[src/rtl/i2c_master_ctrl.sv]
// i2c_master_ctrl: I2C master for one register write (START, dev+W, reg, data, STOP).
// Define I2C_MASTER_CLOCK_STRETCH_EN to let a slave stretch SCL in the high phase.
module i2c_master_ctrl #(
  parameter int CLK_DIV = 4
) (
  input  logic       clk,
  input  logic       rst,
  input  logic       cmd_valid,
  output logic       cmd_ready,
  input  logic [6:0] cmd_dev_addr,
  input  logic [7:0] cmd_reg_addr,
  input  logic [7:0] cmd_data,
  output logic       busy,
  output logic       done,
  output logic       nack,
  output logic [1:0] nack_stage,
  output logic       scl_oe,
  output logic       sda_oe,
  input  logic       scl_in,
  input  logic       sda_in
);
  typedef enum logic [3:0] {
    IDLE, START, ADDR, ACK_A, REG, ACK_R, DATA, ACK_D, STOP
  } state_t;

  localparam int CW = (CLK_DIV > 1) ? $clog2(CLK_DIV) : 1;

  state_t        state, state_n, cur;
  logic [CW-1:0] cnt, cnt_n;
  logic [1:0]    ph, ph_n;
  logic [2:0]    bitn, bitn_n;
  logic [6:0]    dev_q;
  logic [7:0]    reg_q, dat_q, cur_byte;
  logic          pend, hit, fin;
  logic [1:0]    pend_stage, hit_stage;
  logic          accept, run, tick, last, stall;

  assign cmd_ready = (state == IDLE);
  assign busy      = !cmd_ready;
  assign accept    = cmd_valid && cmd_ready;
  assign run       = (state != IDLE) || accept;
  // the accept cycle is the first clk of START phase S0
  assign cur       = (state == IDLE) ? START : state;
  assign tick      = (cnt == CW'(CLK_DIV - 1));
  assign last      = (cur == START) ? ph[0] : (ph == 2'd3);

`ifdef I2C_MASTER_CLOCK_STRETCH_EN
  assign stall = (ph == 2'd2) && !scl_in &&
                 (state inside {ADDR, ACK_A, REG, ACK_R, DATA, ACK_D, STOP});
`else
  logic unused_scl;
  assign stall      = 1'b0;
  assign unused_scl = scl_in;
`endif

  always_ff @(posedge clk) begin
    if (rst) begin
      state      <= IDLE;
      cnt        <= '0;
      ph         <= 2'd0;
      bitn       <= 3'd7;
      dev_q      <= '0;
      reg_q      <= '0;
      dat_q      <= '0;
      pend       <= 1'b0;
      pend_stage <= 2'd0;
      done       <= 1'b0;
      nack       <= 1'b0;
      nack_stage <= 2'd0;
    end else begin
      state <= state_n;
      cnt   <= cnt_n;
      ph    <= ph_n;
      bitn  <= bitn_n;
      done  <= fin;
      if (accept) begin
        dev_q <= cmd_dev_addr;
        reg_q <= cmd_reg_addr;
        dat_q <= cmd_data;
        pend  <= 1'b0;
      end
      if (hit) begin
        pend       <= 1'b1;
        pend_stage <= hit_stage;
      end
      if (fin) begin
        nack       <= pend;
        nack_stage <= pend_stage;
      end
    end
  end

  always_comb begin
    state_n   = state;
    cnt_n     = cnt;
    ph_n      = ph;
    bitn_n    = bitn;
    fin       = 1'b0;
    hit       = 1'b0;
    hit_stage = 2'd0;
    if (run && !stall) begin
      state_n = cur;
      if (!tick) begin
        cnt_n = cnt + CW'(1);
      end else begin
        cnt_n = '0;
        ph_n  = ph + 2'd1;
        if (last) begin
          ph_n = 2'd0;
          unique case (cur)
            START: state_n = ADDR;
            ADDR, REG, DATA: begin
              // bitn wraps 0 -> 7, ready for the next byte
              bitn_n = bitn - 3'd1;
              if (bitn == 3'd0) begin
                state_n = (cur == ADDR) ? ACK_A :
                          (cur == REG)  ? ACK_R : ACK_D;
              end
            end
            ACK_A: begin
              state_n = sda_in ? STOP : REG;
              hit     = sda_in;
            end
            ACK_R: begin
              state_n   = sda_in ? STOP : DATA;
              hit       = sda_in;
              hit_stage = 2'd1;
            end
            ACK_D: begin
              state_n   = STOP;
              hit       = sda_in;
              hit_stage = 2'd2;
            end
            STOP: begin
              state_n = IDLE;
              fin     = 1'b1;
            end
            default: state_n = IDLE;
          endcase
        end
      end
    end
  end

  always_comb begin
    unique case (1'b1)
      state == ADDR: cur_byte = {dev_q, 1'b0};
      state == REG:  cur_byte = reg_q;
      default:       cur_byte = dat_q;
    endcase
  end

  always_comb begin
    scl_oe = 1'b0;
    sda_oe = 1'b0;
    unique case (state)
      START: sda_oe = ph[0];
      ADDR, REG, DATA: begin
        scl_oe = !ph[1];
        sda_oe = !cur_byte[bitn];
      end
      ACK_A, ACK_R, ACK_D: scl_oe = !ph[1];
      STOP: begin
        scl_oe = !ph[1];
        sda_oe = (ph != 2'd3);
      end
      default: ;
    endcase
  end
endmodule

[config.mk]
export PLATFORM = ihp-sg13g2
export DESIGN_NAME = i2c_master_ctrl
export DESIGN_NICKNAME = d
export VERILOG_FILES = /design/src/rtl/i2c_master_ctrl.sv
export SDC_FILE = /design/constraint.sdc
export NUM_CORES = 1
export LEC_CHECK = 0
export BUFFER_PORTS_ARGS = -buffer_cell sg13g2_buf_2
export CAP_MARGIN = 20
export CORE_MARGIN = 17
export CORE_UTILIZATION = 52
export DETAILED_ROUTE_END_ITERATION = 12
export PLACE_DENSITY = 0.81
export SLEW_MARGIN = 20
export SYNTH_ARGS = -nofsm -noshare
export SYNTH_HDL_FRONTEND = slang
export SYNTH_SLANG_ARGS = --single-unit
[constraint.sdc]
create_clock -name clk -period 1 [get_ports clk]
set_input_delay 0.05 -clock clk [delete_from_list [all_inputs] [get_ports clk]]
set_output_delay 0.05 -clock clk [all_outputs]
set_load 0.01 [all_outputs]
* Word-level counts from Yosys, hierarchy flattened
Index checks and enable logic that the tools add are counted.
W data, S select, Z words.
** Storage, ports and cells
- Word-level logic and storage cells :: 81
- Register bits after elaboration :: 41
- Output and inout port bits :: 8
** Cells by class
- Muxes and demuxes :: 31
- Equal/unequal tests :: 19
- Magnitude comparators :: 1
- $add $sub $neg :: 3
- Reductions and logical operators :: 15
** Operators with widths (count)
- $eq A4 B3 Y1 const B :: 8
- $mux W4 :: 6
- $pmux W4 S5 :: 1
- $eq A4 B2 Y1 const B :: 4
- $pmux W8 S2 :: 1
- $mux W1 :: 13
- $mux W2 :: 6
- $reduce_or A3 Y1 :: 3
- $eq A4 B1 Y1 const B :: 2
- $eq A4 B4 Y1 const B :: 2
- $reduce_or A7 Y1 :: 1
- $add A2 B1 Y2 const B :: 2
- $eq A2 B2 Y1 const B :: 2
- $logic_not A4 Y1 :: 1
- $lt A3 B4 Y1 const B :: 1
- $pmux W2 S2 :: 1
- $reduce_and A4 Y1 :: 1
- $reduce_bool A4 Y1 :: 1
- $bmux W1 S3 :: 1
- $logic_not A1 Y1 :: 3
- $logic_not A3 Y1 :: 1
- $mux W3 :: 1
- $pmux W1 S3 :: 1
- $sub A3 B1 Y3 const B :: 1
- other kinds (5) :: 5

* Depth between registers and ports, before layout
Gate-level depths: netlist of run 1.
- Word-level depth :: 9
- Mapped depth :: 8
- Mapped depth without buffers :: 5

* Worst setup path after synthesis of run 1
Ideal clock, no wire load.
- Path kind :: reg2reg
- Start point :: reg state[3]
- End point :: reg dat_q[1]
- Data arrival time :: 0.991 ns
- Period minus slack after synthesis :: 1.119 ns
- Buffers on the path :: 3
- Setup slack :: -0.119 ns
- Cell stages (with the launch flop) :: 8
- Required time :: 0.872 ns
- Cells stage by stage :: dfrbpq_1 buf_16 nor4_2 and2_1 buf_8 buf_16 nand2_2 a21oi_2
** On the way
- Word-level cells in the longest chain between the ends :: 2
** Ends and longest elaborated chain
- start, declared :: RTL line 28 : state_t state, state_n, cur;
- start signal, assigned :: RTL line 71 : state <= state_n;
- $logic_not A4 Y1 :: RTL line 38 : assign cmd_ready = (state == IDLE);
- net cmd_ready :: RTL line 9 : output logic cmd_ready,
- $logic_and A1 B1 Y1 :: RTL line 40 : assign accept = cmd_valid && cmd_ready;
- end signal, assigned :: RTL line 79 : dat_q <= cmd_data;
- end, declared :: RTL line 33 : logic [7:0] reg_q, dat_q, cur_byte;
The timed path passes the listed nets, and every way through them passes these cells.
A chain may end at the register's enable or synchronous reset.

* Worst setup path after layout of run 1
- Start point :: reg state[1]
- End point :: out sda_oe
** On the way
- Word-level cells in the longest chain between the ends :: 6
- Elaborated cells on any way between the ends :: 11
- Classes of those cells :: 5 x eq/ne; 4 x mux; 2 x reduce/logical
** Ends and longest elaborated chain
- $eq A4 B3 Y1 / $eq A4 B2 Y1 (equally long branches) :: RTL line 148, 156, 147
- $pmux W8 S2 :: RTL line 146 : unique case (1'b1)
- $bmux W1 S3 :: RTL line 160 : sda_oe = !cur_byte[bitn];
- $mux W1 (not written as such) :: RTL line 160
- $logic_not A1 Y1 :: RTL line 160
- $pmux W1 S3 (*) :: RTL line 156 : unique case (state)
- end, declared :: RTL line 18 : output logic sda_oe,
Mark *: on every way between the ends. The rest lies on a longest branch, timed or not. The select of a mux whose other input is x is not followed.

==> impl_results.md, run 1 <==
- # DRC: 0
- CTS tree: built
- Area leader, netlist: dfrbpq_1
- Wire length per cell after detailed routing: 21.6 microns
- Top achievable clock speed: 742 MHz
- Final nets: 474
- Hold Crit Class: primary input to register
- Area share of the largest cell type after synthesis: 44.2%
- Critical path data required time: 0.95 ns
- Clock Latency Late Sink: 0.23 ns
- Fraction of final layout cells sized beyond drive strength 1: 38.8%
- Antenna fix cells: 0
- Number of sinks driven by the clock tree: 41
- Estimated wirelength of the detail-placed design: 6440 microns
- Top area cells in the synthesized netlist: dfrbpq_1 (44%), a21oi_2 (6.4%), nand2_1 (5.6%)
- Number of buffers inserted during clock tree synthesis: 9
- Sequential-to-total area share from yosys stat: 44.2%
- Pins Over Slew Limit: 0
- Per-cell via count in the routed design: 5.53
- Critical Path End Type: primary output
- Metal2 wire length: 5510 microns
- Die area: 16300 sq um
- Data arrival, critical path: 1.30 ns
- Largest net degree at the start of global routing: 9
- CTS Root Buffer Type: buf_4
- Worst setup path class: register to primary output
- Clock slew at the register clock pins of the worst setup and hold paths: 0.05 ns
- Max-slew headroom: 92.3%
- PD cells: 539 nW/um^2
- Worst slew pin tran: 0.194 ns
- Number of antenna violations at the first check in global routing: 0
- Commonest cells after routing, fill and taps aside: nand2_2 (50), buf_2 (50), buf_1 (43)
- Main synth FF type: dfrbpq_1
- Antenna violation net count after detailed routing: 0
- Max-fanout violation count: 0
- Num rows: 24
- Total negative slack for setup checks: -4.69 ns
- Kind of launch point of the worst setup path: register
- Vertical die dimension: 127 microns
- Area of the placeable core: 8450 sq um
- Netlist cell types: 38
- Total of max-cap violations: 0
- Metal4 wirelength from detailed routing: 560 microns
- Total setup violations reported at the end of the flow: 45
- Endpoints failing hold: 0
- Number of buffer cells added on primary ports: 34
- Synthesis Warnings: 1
- Max Root-Sink Buffers: 2
- Failing checks: negative setup slack
- Vias after detailed routing: 2494
- Cells after Synth: 281
- Flop and latch count out of synthesis: 41
- Minimum clock period: 1.35 ns
- Number of iterations in the first detailed-routing pass: 4
- Average cell area after synthesis: 16.2 sq um
- RSZ-0062 raised after global routing: yes
- Tapcells inserted: 0
- Cell area after technology mapping: 4550 sq um
- Number of top-level design ports: 36
- Vias in the first global route: 2499
- First-pass GRT wire length: 15400 microns
- Starting density of the core: 53.8%
- Length of routed Metal3 wiring: 3660 microns
- Die X: 127 microns
- Final cycle utilization of the critical path: 135%
- Fin worst setup slack: -0.348 ns
- Area delta synth->final: 44.8%
- Routed wire length: 9720 microns
- Maximum fanout encountered on the critical timing path: 6
- Total congestion overflow: 0
- Worst hold slack: 0.156 ns
- Pwr Total: 3.54 mW
- Overall track demand over capacity in global routing: 8.44%
- Setup clock skew after layout: 0.00689 ns
- Final weighted congestion of routability-driven global placement: 0.473
- Status: complete, but fails checks
- DRT iter0 DRCs: 213
- Highest ir drop seen on vdd: 5500 uV
- Leakage power summed over all cells: 179 nW
- H-tree levels: 3
## synthesized netlist by cell type (4+ instances only)
| master | number |
|---|---|
| dfrbpq_1 | 41 |
| a21oi_2 | 20 |
| buf_2 | 4 |
| a21oi_1 | 23 |
| buf_1 | 8 |
| a221oi_1 | 9 |
| inv_1 | 19 |
| nor2b_1 | 7 |
| nor3_1 | 5 |
| a22oi_1 | 6 |
| nand2_1 | 35 |
| buf_4 | 4 |
| nand4_1 | 4 |
| nor2_1 | 20 |
| nand2b_1 | 4 |
| o21ai_1 | 14 |
| nand2_2 | 21 |
## report_power, final
part | internal (mW) | switching, mW
combinational | 0.274 | 0.221
clock | 0.352 | 0.389
sequential | 2.28 | 0.0309
total | 2.90 | 0.641
## flip-flops by register name (all words and copies together), names as in the netlist, 2 cells and up
| signal | count |
|---|---|
| pend_stage | 2 |
| nack_stage | 2 |
| bitn | 3 |
| dat_q | 8 |
| dev_q | 7 |
| reg_q | 8 |
| ph | 2 |
| state | 4 |
| cnt | 2 |
## final timing paths
kind	start	depth (start not counted)	slack (ns)	endpoint
worst min register to register	pend	2	0.30	nack
worst min-delay path	sda_in	5	0.16	state[3]
worst max register to register	state[1]	8	-0.16	ph[0]
worst max-delay path	state[1]	8	-0.35	sda_oe
## area by class of cell
| cell class | count | area, sq um |
|---|---|---|
| fill | 322 | 1870 |
| multi-input combinational | 198 | 2260 |
| sequential | 41 | 2020 |
| inverter | 19 | 107 |
| clock buffer | 9 | 131 |
| timing repair buffer | 136 | 1730 |
| clock inverter | 7 | 38.1 |
| tie | 41 | 298 |
## cells by family (layout without fill, tap and decap cells)
| logic type | count (synthesis) | count (layout) | synth area share, % |
|---|---|---|---|
| compound gates | 73 | 73 | 18.4 |
| xor+xnor | 5 | 5 | 1.60 |
| buf+inv | 41 | 171 | 10.2 |
| flops | 41 | 41 | 44.2 |
| mux | 4 | 4 | 2.04 |
| other cells | 1 | 41 | 0.160 |
| simple gates | 116 | 116 | 23.5 |
## through the flow
step	cells	cell area [sq um]	worst slack, ns	util, %
floorplan	321	4840	-0.0787	-
global route	451	6580	-0.413	77.9
finish	451	6580	-0.348	77.9
detailed placement	394	5360	-0.132	63.5
CTS	446	6440	-0.312	76.2
global placement	394	5360	-0.101	63.5
## critical path, stage by stage (launching register included)
cell and delay (ns):
dfrbpq_2 0.25, buf_2 0.12, or2_1 0.14, nand2_2 0.08, buf_1 0.09, nor2_1 0.07
nand4_1 0.12, nand4_1 0.09, buf_2 0.10
## timing repair
item,4_1_cts,5_1_grt
setup buffers,12,5
pin swaps,37,12
hold buffers,24,0
resized for setup,65,15
endpoints found under the hold margin,25,0
endpoints found under the setup margin,43,45
## per-layer routing
metal / vias up / track usage (%) / share of wire, %
Metal5: - / 0 / 0
Metal4: 0 / 0.0880 / 5.8
Metal3: 105 / 11.6 / 38
Metal2: 1107 / 23.6 / 57
Metal1: 1282 / - / -
Note: power is estimated with default switching activity, not from simulation.
==> run 2, diff against run 1 <==
Settings changed: CORE_UTILIZATION 52 to 58, PLACE_DENSITY 0.81 to 0.86.
Clock period 1 ns to 1.5 ns, I/O delays scaled along.
==> impl_results.md, run 2 (same netlist as run 1, synthesis figures left out) <==
- Status: complete, no violations
- Maximum cell stage delay along the critical path: 0.26 ns
- PD cells: 411 nW/um^2
- Max Root-Sink Buffers: 2
- Commonest cells after routing, fill and taps aside: tiehi (41), buf_2 (41), dfrbpq_1 (37)
- Area of the placeable core: 7300 sq um
- Number of buffer cells added on primary ports: 34
- Fraction of final layout cells sized beyond drive strength 1: 26.6%
- Max-slew headroom: 83.6%
- Highest ir drop seen on vdd: 5200 uV
- Number of top-level design ports: 36
- Top flop regs: dat_q x8, reg_q x8, dev_q x7
- Kind of launch point of the worst setup path: register
- Antenna violation net count after detailed routing: 0
- Maximum fanout encountered on the critical timing path: 7
- Final weighted congestion of routability-driven global placement: 0.480
- Total congestion overflow: 0
- Num rows: 22
- Vias in the first global route: 2217
- Number of sinks driven by the clock tree: 41
- Pins Over Slew Limit: 0
- Leakage power summed over all cells: 150 nW
- # fillers: 336
- Cells traversed along the worst timing path: buf_2 -> inv_2 -> nor2_1 -> a221oi_1 -> a21oi_1 -> nand4_1 -> buf_2
- Worst hold slack: 0.0229 ns
- Placed Instance Area: 5010 sq um
- Vertical die dimension: 123 microns
- Critical Path End Type: primary output
- Max-fanout violation count: 0
- Endpoints failing hold: 0
- Slowest CP cell: dfrbpq_1
- Top achievable clock speed: 698 MHz
- Total of max-cap violations: 0
- Critical path data required time: 1.42 ns
- Number of antenna violations at the first check in global routing: 0
- Overall track demand over capacity in global routing: 7.44%
- Final std cell area, no fill: 5420 sq um
- Routed wire length: 8150 microns
- CP most frequent cell: buf_2
- Worst slew pin tran: 0.412 ns
- Vias after detailed routing: 2198
- Wire length per cell after detailed routing: 20.7 microns
- # DRC: 0
- H-tree levels: 3
- Worst setup path class: register to primary output
- Minimum clock period: 1.43 ns
- Die X: 123 microns
- Per-cell via count in the routed design: 5.58
- Total setup violations reported at the end of the flow: 0
- CTS tree: built
- Number of buffers inserted during clock tree synthesis: 9
- DRT iter0 DRCs: 180
- Setup clock skew after layout: 0.00347 ns
- Clock slew at the register clock pins of the worst setup and hold paths: 0.04 ns
- CTS Root Buffer Type: buf_4
- Final nets: 417
- Area delta synth->final: 19.2%
- Number of iterations in the first detailed-routing pass: 4
- Antenna fix cells: 0
- Die area: 15000 sq um
- Final cycle utilization of the critical path: 95.5%
- Hold Crit Class: primary input to register
- Largest net degree at the start of global routing: 9
- Estimated wirelength of the detail-placed design: 6200 microns
- First-pass GRT wire length: 13000 microns
- Tapcells inserted: 0
- Starting density of the core: 62.2%
- Clock Latency Late Sink: 0.22 ns
- Data arrival, critical path: 1.36 ns
## run 2: cell count changes in the layout (fill, tap and decap cells not counted), moves of 4 or more
cell | previous run | this run
nor2_1 | 16 | 20
buf_1 | 43 | 26
a21oi_1 | 19 | 23
buf_16 | 7 | 0
nand2_1 | 6 | 35
buf_8 | 9 | 0
nand2_2 | 50 | 21
nor2_2 | 5 | 1
dlygate4sd3_1 | 24 | 11
buf_2 | 50 | 41
a21oi_2 | 24 | 20
## run 2: report_power, final
part | switching (mW) | internal, mW
logic | 0.113 | 0.0926
registers | 0.0192 | 1.52
clock network | 0.250 | 0.234
## run 2: worst paths after layout
| kind | slack, ns | end | depth (start not counted) | startpoint |
|---|---|---|---|---|
| min | 0.02 | dat_q[5] | 3 | cmd_data[5] |
| min reg2reg | 0.30 | nack_stage[1] | 2 | pend_stage[1] |
| max | 0.07 | sda_oe | 7 | state[2] |
| max reg2reg | 0.14 | dev_q[3] | 5 | state[2] |
## run 2: final cells by class
class | instances | area (sq um) | share of cell area (%)
multi-input combinational | 198 | 2080 | 38.3
sequential | 41 | 2020 | 37.2
timing repair buffer | 79 | 755 | 13.9
tie | 41 | 298 | 5.49
clock buffer | 9 | 131 | 2.41
inverter | 19 | 105 | 1.94
clock inverter | 7 | 38.1 | 0.703
## run 2: metal layers
metal   share of wire, %  global-route usage [%]  vias to the layer above  routed length, microns
Metal1                 -                       -                     1172                       -
Metal2                55                    20.5                      956                    4480
Metal3                39                    10.4                       64                    3180
Metal4               5.4                   0.154                        6                     443
Metal5              0.59                       0                        -                      48
## run 2: through the flow
| stage | power [mW] | setup slack [ns] | setup TNS (ns) | cells | utilization (%) |
|---|---|---|---|---|---|
| floorplan | 1.70 | 0.381 | 0 | 321 | - |
| global placement | 1.73 | 0.199 | 0 | 364 | 68.6 |
| detailed placement | 1.74 | 0.154 | 0 | 364 | 68.6 |
| CTS | 2.23 | 0.00171 | 0 | 381 | 71.4 |
| global route | 2.31 | -0.0809 | -0.0809 | 394 | 74.2 |
| finish | 2.23 | 0.0682 | 0 | 394 | 74.2 |
## run 2: what timing repair did
item                                    CTS  global route
hold buffers                              1            10
setup buffers                             0             3
pin swaps                                 0             4
resized for setup                         6             8
endpoints found under the setup margin    1             1
hold endpoints to repair                  1            10
## run 2: worst max-delay path, delay by kind of cell, from the launching register on
kind	cells	cell delay, ns
simple gates	2	0.29
buf+inv	3	0.36
compound gates	2	0.24
flops	1	0.26
==> run 3, diff against run 2 <==
Settings changed: CORE_ASPECT_RATIO from default to 1.5, CORE_MARGIN 17 to 22.
==> impl_results.md, run 3 (same netlist as run 1, synthesis figures left out) <==
- Area delta synth->final: 23.6%
- Slowest CP cell: o21ai_1
- Highest ir drop seen on vdd: 4270 uV
- Num rows: 28
- Clock slew at the register clock pins of the worst setup and hold paths: 0.04 ns
- Final weighted congestion of routability-driven global placement: 0.506
- Data arrival, critical path: 1.50 ns
- Vias in the first global route: 2206
- Maximum cell stage delay along the critical path: 0.32 ns
- DRT iter0 DRCs: 137
- Total of max-cap violations: 0
- Minimum clock period: 1.39 ns
- Largest net degree at the start of global routing: 9
- Area of the placeable core: 7620 sq um
- Number of iterations in the first detailed-routing pass: 4
- Worst setup path class: register to register
- Antenna violation net count after detailed routing: 0
- # fillers: 356
- Final core utilization: 73.7%
- Max-slew headroom: 84.9%
- First-pass GRT wire length: 13800 microns
- Final nets: 431
- Number of buffer cells added on primary ports: 34
- Antenna fix cells: 0
- Per-cell via count in the routed design: 5.50
- Source of the worst hold timing path: cmd_dev_addr[3]
- H-tree levels: 3
- Starting density of the core: 59.6%
- Number of buffers inserted during clock tree synthesis: 9
- Vias after detailed routing: 2244
- Die area: 17700 sq um
- Vertical die dimension: 152 microns
- Max Root-Sink Buffers: 2
- Maximum fanout encountered on the critical timing path: 8
- Final std cell area, no fill: 5620 sq um
- CTS tree: built
- CTS Root Buffer Type: buf_4
- Metal4 wirelength from detailed routing: 457 microns
- Fin worst setup slack: 0.108 ns
- Total negative slack for setup checks: 0 ns
- Number of antenna violations at the first check in global routing: 0
- Hold Crit Class: primary input to register
- Total setup violations reported at the end of the flow: 0
- Worst slew pin tran: 0.379 ns
- Wire length per cell after detailed routing: 21.2 microns
- Placed Instance Area: 5020 sq um
- Most common cell after layout, fill and taps aside: tiehi
- Cells traversed along the worst timing path: buf_1 -> nor3_1 -> o21ai_1 -> buf_1 -> o21ai_1 -> a22oi_1 -> nor2_1
- Tapcells inserted: 0
- Die X: 116 microns
- Clock Latency Late Sink: 0.23 ns
- Leakage power summed over all cells: 158 nW
- Kind of launch point of the worst setup path: register
- Endpoints failing hold: 0
- End of the worst register-to-register path: state[2]
- PD cells: 399 nW/um^2
- Critical path data required time: 1.61 ns
- Metal2 wire length: 5090 microns
- Cells on Worst Hold Path: 3
- Endpoint of the worst hold-timing path: dev_q[3]
- Number of sinks driven by the clock tree: 41
- Routed wire length: 8630 microns
- Length of routed Metal3 wiring: 3070 microns
- Final cycle utilization of the critical path: 92.8%
- Timing startpoint of the critical path: state[1]
- Commonest cells after routing, fill and taps aside: tiehi (41), dfrbpq_1 (38), buf_2 (38)
- Critical Path End Type: register
- Top flop regs: dat_q x8, reg_q x8, dev_q x7
- Number of top-level design ports: 36
- Fraction of final layout cells sized beyond drive strength 1: 25.0%
- Pins Over Slew Limit: 0
- Status: complete, no violations
- # DRC: 0
- Top achievable clock speed: 718 MHz
- Max-fanout violation count: 0
- R2r worst-path depth: 7
- Estimated wirelength of the detail-placed design: 6400 microns
- Setup clock skew after layout: 0.00691 ns
- Register-to-register path setup slack: 0.11 ns
- Launch point of the worst reg-to-reg path: state[1]
- Pre-CTS worst setup slack: 0.179 ns
- Total congestion overflow: 0
- Overall track demand over capacity in global routing: 6.98%
run 3: changes by cell type in the layout (fill, tap and decap cells not counted):
| cell | delta |
|---|---|
| dfrbpq_2 | -1 |
| buf_1 | +6 |
| dlygate4sd3_1 | +10 |
| buf_2 | -3 |
| buf_8 | +1 |
| dfrbpq_1 | +1 |
run 3: cell type report:
cell class	instances	area [sq um]	share of cell area, %
clock buffer	9	131	2.32
clock inverter	7	38.1	0.678
inverter	19	105	1.87
multi-input combinational	198	2080	36.9
sequential	41	2010	35.8
tie	41	298	5.30
timing repair buffer	93	958	17.0
run 3: metal layers:
metal | track usage [%] | share of wire (%) | vias to the layer above
Metal1 | - | - | 1200
Metal2 | 20.8 | 59 | 964
Metal3 | 8.69 | 36 | 78
Metal4 | 0 | 5.3 | 2
Metal5 | 0 | 0.21 | -
run 3: critical path, delay by kind of cell, from the launching register on:
family	cells	cell delay [ns]
simple gates	2	0.12
flops	1	0.22
buf+inv	2	0.38
compound gates	3	0.55
run 3: metrics by stage:
| step | hold slack (ns) | instances | power, mW |
|---|---|---|---|
| detailed placement | 0.245 | 363 | 1.73 |
| finish | 0.0276 | 408 | 2.24 |
| global placement | 0.243 | 363 | 1.73 |
| global route | 0.00310 | 408 | 2.33 |
| CTS | 0.000239 | 393 | 2.24 |
| floorplan | 0.174 | 321 | 1.70 |
run 3: worst max path at each step:
stage	end	slack (ns)
3_3_place_gp	sda_oe	0.21
2_1_floorplan	dat_q[1]	0.38
5_1_grt	sda_oe	-0.002
3_5_place_dp	bitn[2]	0.18
6_report	state[2]	0.11
4_1_cts	sda_oe	0.02
run 3: power by group:
group | switching (mW) | internal [mW]
sequential | 0.0191 | 1.52
clock | 0.251 | 0.234
combinational | 0.114 | 0.106
run 3: timing repair:
| action | in CTS | in global routing |
|---|---|---|
| pin swaps | 0 | 4 |
| hold buffers | 14 | 7 |
| gates cloned | 0 | 0 |
| setup buffers | 0 | 8 |
| hold endpoints to repair | 14 | 7 |
| endpoints found under the setup margin | 1 | 2 |
| gates resized for setup | 2 | 7 |
